`src/rtl/seq_divider.sv`:
```
// seq_divider: iterative restoring divider retiring one quotient bit per cycle.
// Signed operands are divided as magnitudes; signs are reapplied in FIXUP.
module seq_divider #(
    parameter int WIDTH = 32
) (
    input  logic             clk,
    input  logic             rst,
    input  logic             start,
    input  logic             is_signed,
    input  logic [WIDTH-1:0] dividend,
    input  logic [WIDTH-1:0] divisor,
    output logic             busy,
    output logic             done,
    output logic [WIDTH-1:0] quotient,
    output logic [WIDTH-1:0] remainder,
    output logic             div_by_zero
);

    localparam int CW = $clog2(WIDTH + 1);

    typedef enum logic [1:0] {IDLE, DIVIDE, FIXUP, DONE} state_t;

    state_t           state_q, state_d;
    logic [CW-1:0]    cnt_q, cnt_d;
    logic [WIDTH-1:0] rem_q, rem_d;
    logic [WIDTH-1:0] dvd_q, dvd_d;
    logic [WIDTH-1:0] dvs_q, dvs_d;
    logic             q_neg_q, q_neg_d;
    logic             r_neg_q, r_neg_d;
    logic             busy_q, busy_d;
    logic             done_q, done_d;
    logic             dbz_q, dbz_d;
    logic [WIDTH-1:0] quot_q, quot_d;
    logic [WIDTH-1:0] remo_q, remo_d;

    logic [WIDTH:0]   rem_shift;
    logic [WIDTH:0]   trial;
    logic             dvd_neg;
    logic             dvs_neg;

    assign dvd_neg = is_signed & dividend[WIDTH-1];
    assign dvs_neg = is_signed & divisor[WIDTH-1];

    // The dividend register doubles as the quotient accumulator: its MSB shifts
    // into the partial remainder while the new quotient bit enters at the LSB.
    assign rem_shift = {rem_q, dvd_q[WIDTH-1]};
    assign trial     = rem_shift - {1'b0, dvs_q};

    always_comb begin
        state_d = state_q;
        cnt_d   = cnt_q;
        rem_d   = rem_q;
        dvd_d   = dvd_q;
        dvs_d   = dvs_q;
        q_neg_d = q_neg_q;
        r_neg_d = r_neg_q;
        dbz_d   = dbz_q;
        quot_d  = quot_q;
        remo_d  = remo_q;

        unique case (state_q)
            IDLE: begin
                if (start) begin
                    dbz_d = 1'b0;
                    if (divisor == '0) begin
                        state_d = DONE;
                        quot_d  = '1;
                        remo_d  = dividend;
                        dbz_d   = 1'b1;
                    end else begin
                        state_d = DIVIDE;
                        dvd_d   = dvd_neg ? -dividend : dividend;
                        dvs_d   = dvs_neg ? -divisor : divisor;
                        q_neg_d = dvd_neg ^ dvs_neg;
                        r_neg_d = dvd_neg;
                        cnt_d   = CW'(WIDTH);
                        rem_d   = '0;
                    end
                end
            end
            DIVIDE: begin
                if (!trial[WIDTH]) begin
                    rem_d = trial[WIDTH-1:0];
                    dvd_d = {dvd_q[WIDTH-2:0], 1'b1};
                end else begin
                    rem_d = rem_shift[WIDTH-1:0];
                    dvd_d = {dvd_q[WIDTH-2:0], 1'b0};
                end
                cnt_d = cnt_q - CW'(1);
                if (cnt_q == CW'(1)) begin
                    state_d = FIXUP;
                end
            end
            FIXUP: begin
                quot_d  = q_neg_q ? -dvd_q : dvd_q;
                remo_d  = r_neg_q ? -rem_q : rem_q;
                state_d = DONE;
            end
            DONE: begin
                state_d = IDLE;
            end
            default: begin
                state_d = IDLE;
            end
        endcase

        // Status flags are registered from the next state so they line up with it.
        busy_d = (state_d == DIVIDE) || (state_d == FIXUP);
        done_d = (state_d == DONE);
    end

    always_ff @(posedge clk) begin
        if (rst) begin
            state_q <= IDLE;
            cnt_q   <= '0;
            rem_q   <= '0;
            dvd_q   <= '0;
            dvs_q   <= '0;
            q_neg_q <= 1'b0;
            r_neg_q <= 1'b0;
            busy_q  <= 1'b0;
            done_q  <= 1'b0;
            dbz_q   <= 1'b0;
            quot_q  <= '0;
            remo_q  <= '0;
        end else begin
            state_q <= state_d;
            cnt_q   <= cnt_d;
            rem_q   <= rem_d;
            dvd_q   <= dvd_d;
            dvs_q   <= dvs_d;
            q_neg_q <= q_neg_d;
            r_neg_q <= r_neg_d;
            busy_q  <= busy_d;
            done_q  <= done_d;
            dbz_q   <= dbz_d;
            quot_q  <= quot_d;
            remo_q  <= remo_d;
        end
    end

    assign busy        = busy_q;
    assign done        = done_q;
    assign quotient    = quot_q;
    assign remainder   = remo_q;
    assign div_by_zero = dbz_q;

endmodule

```
`config.mk`:
```
export PLATFORM = asap7
export DESIGN_NAME = seq_divider
export DESIGN_NICKNAME = d
export VERILOG_FILES = /design/src/rtl/seq_divider.sv
export SDC_FILE = /design/constraint.sdc
export NUM_CORES = 1
export LEC_CHECK = 0
export ABC_AREA = 0
export BUFFER_PORTS_ARGS = -buffer_cell BUFx2_ASAP7_75t_R
export CAP_MARGIN = 20
export CELL_PAD_IN_SITES_DETAIL_PLACEMENT = 1
export CELL_PAD_IN_SITES_GLOBAL_PLACEMENT = 1
export CORE_UTILIZATION = 52
export CORNER = BC
export CTS_CLUSTER_DIAMETER = 8
export DETAILED_ROUTE_END_ITERATION = 8
export GPL_TIMING_DRIVEN = 0
export PLACE_DENSITY = 0.95
export SETUP_SLACK_MARGIN = 10.0
export SLEW_MARGIN = 30
export SYNTH_ARGS = -nofsm -noshare
export SYNTH_HDL_FRONTEND = slang
export SYNTH_SLANG_ARGS = --single-unit
```
`constraint.sdc`:
```
# times in ps, capacitances in fF
create_clock -name clk -period 870 [get_ports clk]
set_clock_uncertainty 15 [all_clocks]
set_input_delay 174 -clock clk [delete_from_list [all_inputs] [get_ports clk]]
set_output_delay 174 -clock clk [all_outputs]
set_load 2 [all_outputs]
```
## Yosys cells after proc, flatten, opt, wreduce, memory -nomap -nowiden

Index checks and enable logic that the tools add are counted.
Widths: inputs -> output; s select.

- Register bits: 173
- Input bits: 68
- Output and inout port bits: 67

- Add/subtract/negate cells: 6
- Eq/ne operators: 10
- Muxes and demuxes: 26
- Bitwise gates (word level): 4
- Reduce and logical (&&, ||, !) cells: 9

Operators by type and width:

| kind | count |
|---|---|
| $mux 32 | 13 |
| $pmux 32 s2 | 4 |
| $neg 32->32 | 4 |
| $sub 33x32->33 | 1 |
| $logic_not 32->1 | 1 |
| $mux 6 | 2 |
| $pmux 6 s2 | 1 |
| $reduce_and 3->1 | 3 |
| $eq 2x2->1 const B | 4 |
| $pmux 2 s4 | 1 |
| $eq 6x1->1 const B | 1 |
| $mux 2 | 3 |
| $ne 2x2->1 const B | 3 |
| $sub 6x1->6 const B | 1 |
| $eq 2x1->1 const B | 2 |
| $reduce_bool 2->1 | 2 |
| $and 1x1->1 | 2 |
| $logic_not 2->1 | 1 |
| $mux 1 | 2 |
| $reduce_and 2->1 | 1 |
| $logic_or 1x1->1 | 1 |
| $not 1->1 | 1 |
| $xor 1x1->1 | 1 |

## Depth between registers and ports, before layout

Gate-level depths: netlist (run 1).

- Depth after elaboration: 6
- Gate-level depth with buffers: 15

## Least setup slack after synthesis (run 1)

Ideal clock, no wire load.

- Path kind: input -> register
- From: in divisor[4]
- To: reg dvd_q[31]
- Arrival time: 470.0 ps
- Data required time: 839.9 ps
- Path slack: 369.9 ps
- Stages: 11
- Buffers on the path: 2
- Path through: OR5x1 > OR4x1 > OR4x1 > OR5x1 > OR3x1 > AO21x2 > AND2x4 > BUFx3 > BUFx3 > OAI22x1 > OA21x2

- Word-level cells in the longest chain between the ends: 3

RTL lines:

| element | line | source |
|---|---|---|
| start: declaration | 11 | `input logic [WIDTH-1:0] divisor,` |
| $logic_not 32->1 | 65 | `if (divisor == '0) begin` |
| $ne 2x2->1 (no line) | - |  |
| $reduce_and 3->1 (no line) | - |  |
| end signal: assignment | 130 | `dvd_q <= dvd_d;` |
| end: declaration | 26 | `logic [WIDTH-1:0] dvd_q, dvd_d;` |

No other way between the ends.
A chain may end at the register's enable or synchronous reset.

## Worst setup path after layout (run 1)

- From: in divisor[3]
- To: reg q_neg_q

- Word-level cells in the longest chain between the ends: 3

RTL lines:

| element | line | source |
|---|---|---|
| $logic_not 32->1 | 65 |  |
| $not 1->1 (no line) | - |  |
| $reduce_and 3->1 (no line) | - |  |
| end signal: assignment | 132 | `q_neg_q <= q_neg_d;` |
| end: declaration | 28 | `logic q_neg_q, q_neg_d;` |

No other way between the ends.

==> results of run 1 <==
through the flow:
step           cell area (sq um)  setup WS, ps  hold WS [ps]  utilization [%]
3_3_place_gp                 202           319          25.3             56.4
4_1_cts                      208           388          26.0             58.0
5_1_grt                      208           380          27.1             58.0
2_1_floorplan                188           370          24.0                -
6_report                     208           384          25.6             58.0
3_5_place_dp                 202           317          25.6             56.4
flip-flops by register name, summed over array words and instances, names as in the netlist:
signal and cells:
quotient 32, div_by_zero 1, q_neg_q 1, r_neg_q 1, busy 1, dvd_q 32
rem_q 32, done 1, state_q 2, dvs_q 32, cnt_q 6, remainder 32
how the worst max path moves through the flow:
stage / end / startpoint / depth (start not counted) / slack (ps)
floorplan: dvd_q[31] / divisor[4] / 11 / 370
global placement: q_neg_q / divisor[3] / 12 / 319
detailed placement: q_neg_q / divisor[3] / 12 / 317
CTS: cnt_q[4] / divisor[3] / 12 / 388
global route: cnt_q[4] / divisor[3] / 12 / 380
finish: q_neg_q / divisor[3] / 12 / 384
cell type report:
| type | instances | area share [%] |
|---|---|---|
| plain buffers | 103 | 3.65 |
| clock buffers | 21 | 2.03 |
| clock inverters | 11 | 0.862 |
| inverters | 161 | 3.39 |
| multi-input cells | 1073 | 59.2 |
| flip-flops and latches | 173 | 24.3 |
| well taps | 140 | 1.96 |
| repair buffers | 133 | 4.66 |
power by group through the flow:
stage,clock network [mW],logic (mW),registers (mW)
finish,0.281,0.972,0.401
global route,0.290,0.999,0.403
CTS,0.280,0.963,0.400
detailed placement,0,0.956,0.410
global placement,0,0.943,0.409
floorplan,0,0.854,0.400
metal layers:
layer	vias up	part of all wire, %
M7	-	0
M6	0	0
M5	2	2.5
M4	114	12
M3	1056	51
M2	8378	35
M1	5549	-
synth_stat cells, types with 14 or more instances:
cell type / instances
OA21x2: 64
AND2x2: 98
XOR2x2: 39
NAND2x1: 109
AO32x1: 31
AND4x1: 18
INVx1: 160
AOI211x1: 37
OA211x2: 109
BUFx2: 98
AND3x1: 54
AO221x1: 39
MAJx2: 17
OR2x2: 28
AO21x1: 119
OR3x1: 43
NOR2x1: 30
DFFHQNx1: 173
XNOR2x2: 158
OAI21x1: 14
critical path, stage by stage:
cell and delay, ps:
BUFx2 14, OR5x1 42, OR4x1 40, OR4x1 41, OR5x1 50, OR3x1 29, AO21x2 24, AND2x4 19
NAND2x2 17, BUFx3 29, AO21x1 19, AND2x2 17
kinds of logic after synthesis:
logic type | share of synthesized area, %
AO/OA/AOI/OAI | 27.5
AND/OR/NAND/NOR | 19.8
buffers and inverters | 7.78
XOR/XNOR | 16.8
flip-flops | 26.8
adder cells (fa/ha/maj) | 1.29
==> flow_summary.yaml, run 1 <==
worst_setup_path:
  reg2regPathDepth: 15
  endpoint_kind: "register"
  critPathKind: "in2reg"
  critPathLaunchType: "primary input"
  crit_required_ps: 909
  crit_fanout: 10
  cp.arrival_ps: 524
  reg2reg_to: "rem_q[1]"
  r2r_setup_slack_ps: 469
  worstReg2RegStart: "rem_q[0]"
sta:
  rsz0062_at_grt: "false"
  worstMarginPinSlew_ps: 71.0
  fin_setup_tns_ps: 0
  timing.final.crit_share_pct: 55.8
  setup_viol: 0
  hold_viol_final: 0
  fin_crit_ps: 486
  slew_viol_final: 0
  max-slew-margin-rel_pct: 77.8
  max_freq_mhz: 2060
global_routing:
  use_m3_pct: 30.1
  grt_usage_pct: 14.2
  grt_max_degree: 17
  grt_pass1_wl_mm: 7.82
  grt_use_m2_pct: 32.1
  grt-busiest-layer: "M2"
  overflow: 0
  grt_pass1_vias: 14000
  grt_use_m4_pct: 3.47
synth:
  synth.area.top_cells: "DFFHQNx1 27%, XNOR2x2 13%, OA211x2 6.8%, AO21x1 5.5%, NAND2x1 5.1%"
  synth_top_area_share_pct: 26.8
  synth_seq_area_share_pct: 26.8
  synth_flop_cell: "DFFHQNx1"
  synth_warnings: 1
  synth.largest_area_cell: "DFFHQNx1"
  synth_seq_cells: 173
  syn-num-nets: 1579
  synthCells: 1510
  syn_area_per_cell_sq_um: 0.125
  synth_area_sq_um: 188
  async_flop_share_pct: 0
  synth.distinct_cells: 39
pwr:
  p_clk_share_pct: 17.0
  p_int_mw: 1.05
  pwr-share-comb_pct: 58.8
  design_power_total_mw: 1.65
  switching_power_mw: 0.606
  leakage_nw: 146
  swShare_pct: 36.6
  powerDensity_nw_per_um2: 7950
  p_seq_share_pct: 24.3
  vdd_ir_drop_max_uv: 2900
clock_network:
  cts_buffers: 17
  clk_transition_reported_paths_ps: 13
  cts_tree: "built"
  clock_sinks: 173
  root_buffer: "BUFx4"
  clock_latency_ps: 68
  htree_levels: 4
  clockBufferDepth: 2
  cts_setup_buffers: 0
  cts_resized: 0
  holdBufCountCts: 0
place:
  routabilityCongestion: 0.613
  dp_cells: 1783
  dp_hpwl_mm: 4.08
  port-buffer-count: 133
routing:
  wl_m2_mm: 1.80
  wl_m4_um: 640
  routed_wl_mm: 5.20
  drc: 0
  routedWlPerCell_um: 2.87
  drt_iter0_drc: 351
  wl_m3_mm: 2.63
  postRouteAntennaNets: 0
  firstDrtPassIters: 4
  vias: 15100
  via_per_inst: 8.32
cells_and_area:
  finish.cell_count_without_fillers: 1815
  multi_input_area_sq_um: 123
  area_growth_pct: 10.5
  drive_above_1_share_pct: 47.3
  fill_cells: 2590
  mostFrequentLayoutCells: "232 x BUFx2, 173 x DFFHQNx1, 160 x INVx1"
  nNetsFinal: 1731
  n_antenna_cell: 0
  final-seq-area_sq_um: 50.4
  final_common_cell: "BUFx2"
min_path:
  holdCritStartpoint: "remainder[11]"
  hp-class: "reg2reg"
  holdPathStages: 1
  holdPathEnd: "remainder[11]"
floorplanning:
  die_h_um: 21.0
  die_x_um: 21.0
  die-area_sq_um: 442
  initial_core_util_pct: 52.5
  rows: 70
  io_pins: 135
  design.core.area_sq_um: 358
run_status:
  status: "complete, no violations"
flow_run:
  drv_cap: 0
Power figures use the tool's default switching activity.
==> inputs of run 2 (changes only) <==
Settings changed: CORE_UTILIZATION 52 to 43, PLACE_DENSITY 0.95 to 0.9.
Clock period 870 ps to 390 ps, I/O delays scaled along.
==> run 2 against run 1 <==
Effect of this change:
- setup slack got worse by 370 ps
- critical path depth did not move
- clock power rose to 2.6 times the previous value
- clock-buffer cell count rose by 6
- register-to-register slack got worse by 450 ps
- non-clock buffer count rose by 1
- combinational power rose by 120%
- hold slack got worse by 4.9 ps
- cell area rose by 0.82%
- sequential share of layout area fell by 0.20 points
- critical endpoint is now remainder[28]
==> flow_summary.yaml, run 2 (synthesis gave the netlist of run 1 again) <==
cells_and_area:
  final_common_cell: "BUFx2"
  drive_above_1_share_pct: 47.5
  multi_input_area_sq_um: 123
  finish.instance_area_sq_um: 210
  final-seq-area_sq_um: 50.4
  n_antenna_cell: 0
  mostFrequentLayoutCells: "222 x BUFx2, 173 x DFFHQNx1, 159 x INVx1"
  area_growth_pct: 11.4
  finish.cell_count_without_fillers: 1828
  nNetsFinal: 1732
  fill_cells: 2854
worst_setup_path:
  max_stage_delay_ps: 42
  path_buf_inv: 2
  crit_chain: "BUFx2 -> OR5x1 -> OR4x2 -> OR4x1 -> OR5x1 -> OR3x1 -> OR2x2 -> AND2x4 -> BUFx6f -> AO21x1 -> AO21x1 -> OA211x2"
  critPathLaunchType: "primary input"
  r2r_setup_slack_ps: 20
  cp.arrival_ps: 419
  endpoint_kind: "register"
  critPathKind: "in2reg"
  slowest_stage: "OR5x1"
  cp_top_family: "simple AND/OR/NAND/NOR gates"
  crit_required_ps: 436
  crit_fanout: 10
place:
  dp_hpwl_mm: 4.20
  dp_cells: 1797
  routabilityCongestion: 0.608
  placed_cell_area_sq_um: 203
  port-buffer-count: 133
clock_network:
  cts_tree: "built"
  clock_sinks: 173
  cts_buffers: 17
  htree_levels: 4
  clockBufferDepth: 2
  clk_transition_reported_paths_ps: 13
  clock_latency_ps: 69
  root_buffer: "BUFx4"
sta:
  timing.final.crit_share_pct: 95.4
  hold_slack_ps: 20.7
  max-slew-margin-rel_pct: 80.8
  setup_viol: 0
  fin_crit_ps: 372
  slew_viol_final: 0
  max_freq_mhz: 2690
  worstMarginPinSlew_ps: 61.5
  rsz0062_at_grt: "true"
  hold_viol_final: 0
routing:
  firstDrtPassIters: 4
  drc: 0
  drt_iter0_drc: 416
  postRouteAntennaNets: 0
  routedWlPerCell_um: 2.87
  routed_wl_mm: 5.24
  via_per_inst: 8.19
  vias: 15000
run_status:
  status: "complete, no violations"
pwr:
  powerDensity_nw_per_um2: 18100
  design_power_total_mw: 3.79
  vdd_ir_drop_max_uv: 5570
  leakage_nw: 149
global_routing:
  grt_pass1_vias: 14000
  grt_usage_pct: 11.9
  grt_max_degree: 17
  grt_pass1_wl_mm: 7.87
  overflow: 0
floorplanning:
  die_x_um: 22.9
  io_pins: 135
  die_h_um: 22.9
  design.core.area_sq_um: 433
  initial_core_util_pct: 43.4
  rows: 77
  die-area_sq_um: 525
flow_run:
  drv_cap: 0
min_path:
  hp-class: "in2reg"
==> run 2: final timing paths <==
path,start,endpoint,cells past startpoint
worst max-delay path,divisor[0],remainder[28],12
worst min-delay path,divisor[0],dvs_q[0],2
worst max register to register,rem_q[0],rem_q[1],15
worst min register to register,remainder[0],remainder[0],1
==> run 2: repair_timing <==
| action | 4_1_cts | 5_1_grt |
|---|---|---|
| resized for setup | 2 | 3 |
| hold buffers | 0 | 0 |
| pin swaps | 1 | 1 |
| endpoints found under the hold margin | 0 | 0 |
| setup buffers | 1 | 0 |
| endpoints found under the setup margin | 8 | 25 |
==> run 2: worst reg2reg max path: stages, from the launching register on <==
cell	delay (ps)
DFFHQNx1	36
BUFx2	26
INVx2	15
FAx1	24
INVx1	12
MAJx2	21
MAJx2	23
AO21x1	22
AO221x1	29
AO21x1	20
XNOR2x2	28
BUFx3	26
BUFx4f	24
NOR2x1	11
AO21x1	18
OAI22x1	11
==> run 2: area by class of cell <==
class                      count  area share (%)
buffer                       103            3.96
clock inverter                 3           0.139
timing repair buffer         134            4.67
tap                          154            2.14
multi-input combinational   1073            58.7
clock buffer                  27            2.92
inverter                     161            3.37
sequential                   173            24.1
==> run 2: where the power goes <==
| group | switching, mW | leakage (nW) | internal (mW) | total, mW |
|---|---|---|---|---|
| Sequential | 0.103 | 28.2 | 0.792 | 0.896 |
| Clock | 0.271 | 6.16 | 0.452 | 0.723 |
| Combinational | 0.946 | 114 | 1.23 | 2.18 |
| Total | 1.32 | 149 | 2.47 | 3.79 |
==> run 2: per-layer routing <==
layer / share of wire (%) / track usage [%] / up-vias / wire length [um]
M5: 2.9 / 2.98 / 0 / 150
M4: 10 / 2.72 / 123 / 546
M3: 51 / 25.5 / 962 / 2680
M6: 0 / 0 / 0 / 0
M1: - / - / 5549 / -
M2: 36 / 26.2 / 8334 / 1870
M7: 0 / 0 / - / 0
==> run 2: per-stage QoR <==
| stage | TNS (ps) | util, % | worst slack, ps |
|---|---|---|---|
| after floorplan | -37.3 | - | -3.52 |
| after global placement | -7050 | 46.9 | -59.7 |
| after detailed placement | -7620 | 46.9 | -62.7 |
| after CTS | 0 | 48.4 | 12.9 |
| after global routing | 0 | 48.4 | 10.3 |
| final | 0 | 48.4 | 17.9 |
==> inputs of run 3 (changes only) <==
Settings changed: ABC_AREA 0 to 1, CORE_MARGIN set to 2, TNS_END_PERCENT set to 50.
==> run 3 against run 2 <==
Effect of this change:
- area after synthesis increased by 20%
- highest routed layer unchanged
- setup slack improved by 6.4 ps
- combinational power increased by 72%
- cell area increased by 19%
- critical path type is now reg2reg
- total power increased by 47%
- clock power increased by 23%
==> flow_summary.yaml, run 3 <==
run_status:
  status: "complete, no violations"
worst_setup_path:
  r2r_setup_slack_ps: 24
  endpoint_kind: "register"
  crit_required_ps: 423
  critPathLaunchType: "register"
  crit_fanout: 10
  cp.arrival_ps: 399
  critPathKind: "reg2reg"
  reg2regPathDepth: 17
synth:
  syn_area_per_cell_sq_um: 0.112
  async_flop_share_pct: 0
  synth.distinct_cells: 42
  synthCells: 2022
  synth.largest_area_cell: "DFFHQNx1"
  syn-num-nets: 2091
  synth.most_common_cell: "INVx1"
  synth_flop_cell: "DFFHQNx1"
  synth_seq_cells: 173
  synth_top_area_share_pct: 22.3
  yosys-top-cells-count: "294 x INVx1, 236 x NAND2x1, 204 x NOR2x1"
  synth.area.top_cells: "DFFHQNx1 22%, OAI21x1 9.5%, NAND2x1 9.1%, AOI21x1 8.2%, NOR2x1 7.9%"
  synth_warnings: 1
  synth_area_sq_um: 226
  synth_seq_area_share_pct: 22.3
routing:
  postRouteAntennaNets: 0
  routedWlPerCell_um: 2.67
  via_per_inst: 7.53
  drt_iter0_drc: 222
  vias: 17700
  firstDrtPassIters: 4
  drc: 0
  routed_wl_mm: 6.28
pwr:
  switching_power_mw: 2.70
  powerDensity_nw_per_um2: 22400
  leakage_nw: 170
  swShare_pct: 48.5
  p_int_mw: 2.87
  pwr-share-comb_pct: 67.1
  p_seq_share_pct: 16.9
  p_clk_share_pct: 16.0
  vdd_ir_drop_max_uv: 11500
clock_network:
  cts_buffers: 17
  clock_sinks: 173
  holdBufCountCts: 0
  cts_setup_buffers: 0
  htree_levels: 4
  clk_transition_reported_paths_ps: 11
  clock_latency_ps: 64
  cts_tree: "built"
  cts_resized: 0
  root_buffer: "BUFx8"
  clockBufferDepth: 2
min_path:
  holdPathStages: 1
  hp-class: "reg2reg"
sta:
  worstMarginPinSlew_ps: 80.8
  hold_viol_final: 0
  slew_viol_final: 0
  rsz0062_at_grt: "false"
  timing.final.crit_share_pct: 93.8
  fin_setup_tns_ps: 0
  setup_viol: 0
  setup_ws_ps: 24.2
  fin_crit_ps: 366
  max_freq_mhz: 2730
  max-slew-margin-rel_pct: 74.8
place:
  routabilityCongestion: 0.617
  pre_cts_ws_ps: 9.25
  dp_hpwl_mm: 5.28
  placed_cell_area_sq_um: 241
  port-buffer-count: 133
global_routing:
  grt_pass1_wl_mm: 9.34
  use_m3_pct: 22.2
  overflow: 0
  grt_pass1_vias: 16700
  grt_use_m2_pct: 22.1
  grt_max_degree: 17
  grt-busiest-layer: "M3"
  grt_usage_pct: 10.3
  grt_use_m4_pct: 2.43
cells_and_area:
  n_antenna_cell: 0
  finish.instance_area_sq_um: 249
  drive_above_1_share_pct: 27.5
  final_common_cell: "INVx1"
  nNetsFinal: 2243
  mostFrequentLayoutCells: "294 x INVx1, 236 x NAND2x1, 204 x NOR2x1"
  area_growth_pct: 10.2
floorplanning:
  die-area_sq_um: 726
  die_h_um: 26.9
  rows: 84
  initial_core_util_pct: 43.7
  io_pins: 135
  design.core.area_sq_um: 518
  die_x_um: 26.9
flow_run:
  drv_cap: 0
==> run 3: cell count changes in the layout (fill, tap and decap cells not counted), moves of 29 or more <==
cell / previous run / this run
NAND2x1: 108 / 236
OR3x1: 43 / 2
INVx1: 159 / 294
AOI211x1: 37 / 8
AO21x1: 119 / 151
OA211x2: 109 / 6
XNOR2x2: 158 / 28
XOR2x2: 39 / 82
AO221x1: 39 / 1
OAI21x1: 14 / 184
AOI21x1: 9 / 159
NOR2x1: 30 / 204
==> run 3: through the flow <==
stage / hold WS, ps / power (mW) / cells / util, %
global route: 19.9 / 5.75 / 2355 / 48.1
CTS: 19.4 / 5.57 / 2355 / 48.1
floorplan: 20.1 / 4.28 / 2022 / -
detailed placement: 21.4 / 4.69 / 2323 / 46.5
finish: 21.5 / 5.57 / 2355 / 48.1
global placement: 21.3 / 4.63 / 2323 / 46.5
==> run 3: cells by family (layout without fill, tap and decap cells) <==
family,Yosys count,after routing,share of synthesized area (%)
compound gates,621,621,30.5
xor+xnor,118,118,8.42
fa+ha+maj,2,2,0.148
buf+inv,410,575,9.85
flops,173,173,22.3
simple gates,698,698,28.8
==> run 3: worst paths after layout <==
| path | from | endpoint |
|---|---|---|
| max reg2reg | dvd_q[31] | rem_q[31] |
| min | remainder[17] | remainder[17] |
| max | dvd_q[31] | rem_q[31] |
| min reg2reg | remainder[17] | remainder[17] |
==> run 3: layer usage <==
| layer | share of wire (%) | wire, um |
|---|---|---|
| M7 | 0 | 0 |
| M6 | 0 | 0 |
| M5 | 3.4 | 216 |
| M4 | 9.5 | 596 |
| M3 | 51 | 3210 |
| M2 | 36 | 2260 |
==> run 3: power groups by stage <==
| stage | Sequential (mW) | Combinational, mW | Clock (mW) |
|---|---|---|---|
| after floorplan | 0.944 | 3.33 | 0 |
| after global placement | 0.961 | 3.67 | 0 |
| after detailed placement | 0.964 | 3.72 | 0 |
| after CTS | 0.944 | 3.73 | 0.895 |
| after global routing | 0.950 | 3.88 | 0.915 |
| final | 0.945 | 3.74 | 0.890 |
==> run 3: cell type report <==
cell class,instances,area [sq um]
fill,3641,269
multi-input combinational,1439,153
sequential,173,50.4
inverter,309,13.8
timing repair buffer,133,9.70
buffer,101,8.47
clock buffer,26,7.63
tap,168,4.90
clock inverter,6,0.860
==> run 3: critical path: stages, from the launching register on <==
cell      delay [ps]
DFFHQNx1          40
INVx1             31
NOR2x1            20
INVx1             13
FAx1              24
INVx1             16
NAND3x1           10
AOI21x1           19
NAND2x1           10
AOI21x1           12
OAI21x1           12
AOI21x1           11
BUFx3             24
NOR2x2            26
BUFx12f           23
NAND2x2           14
OAI21x1           12
AOI21x1           10
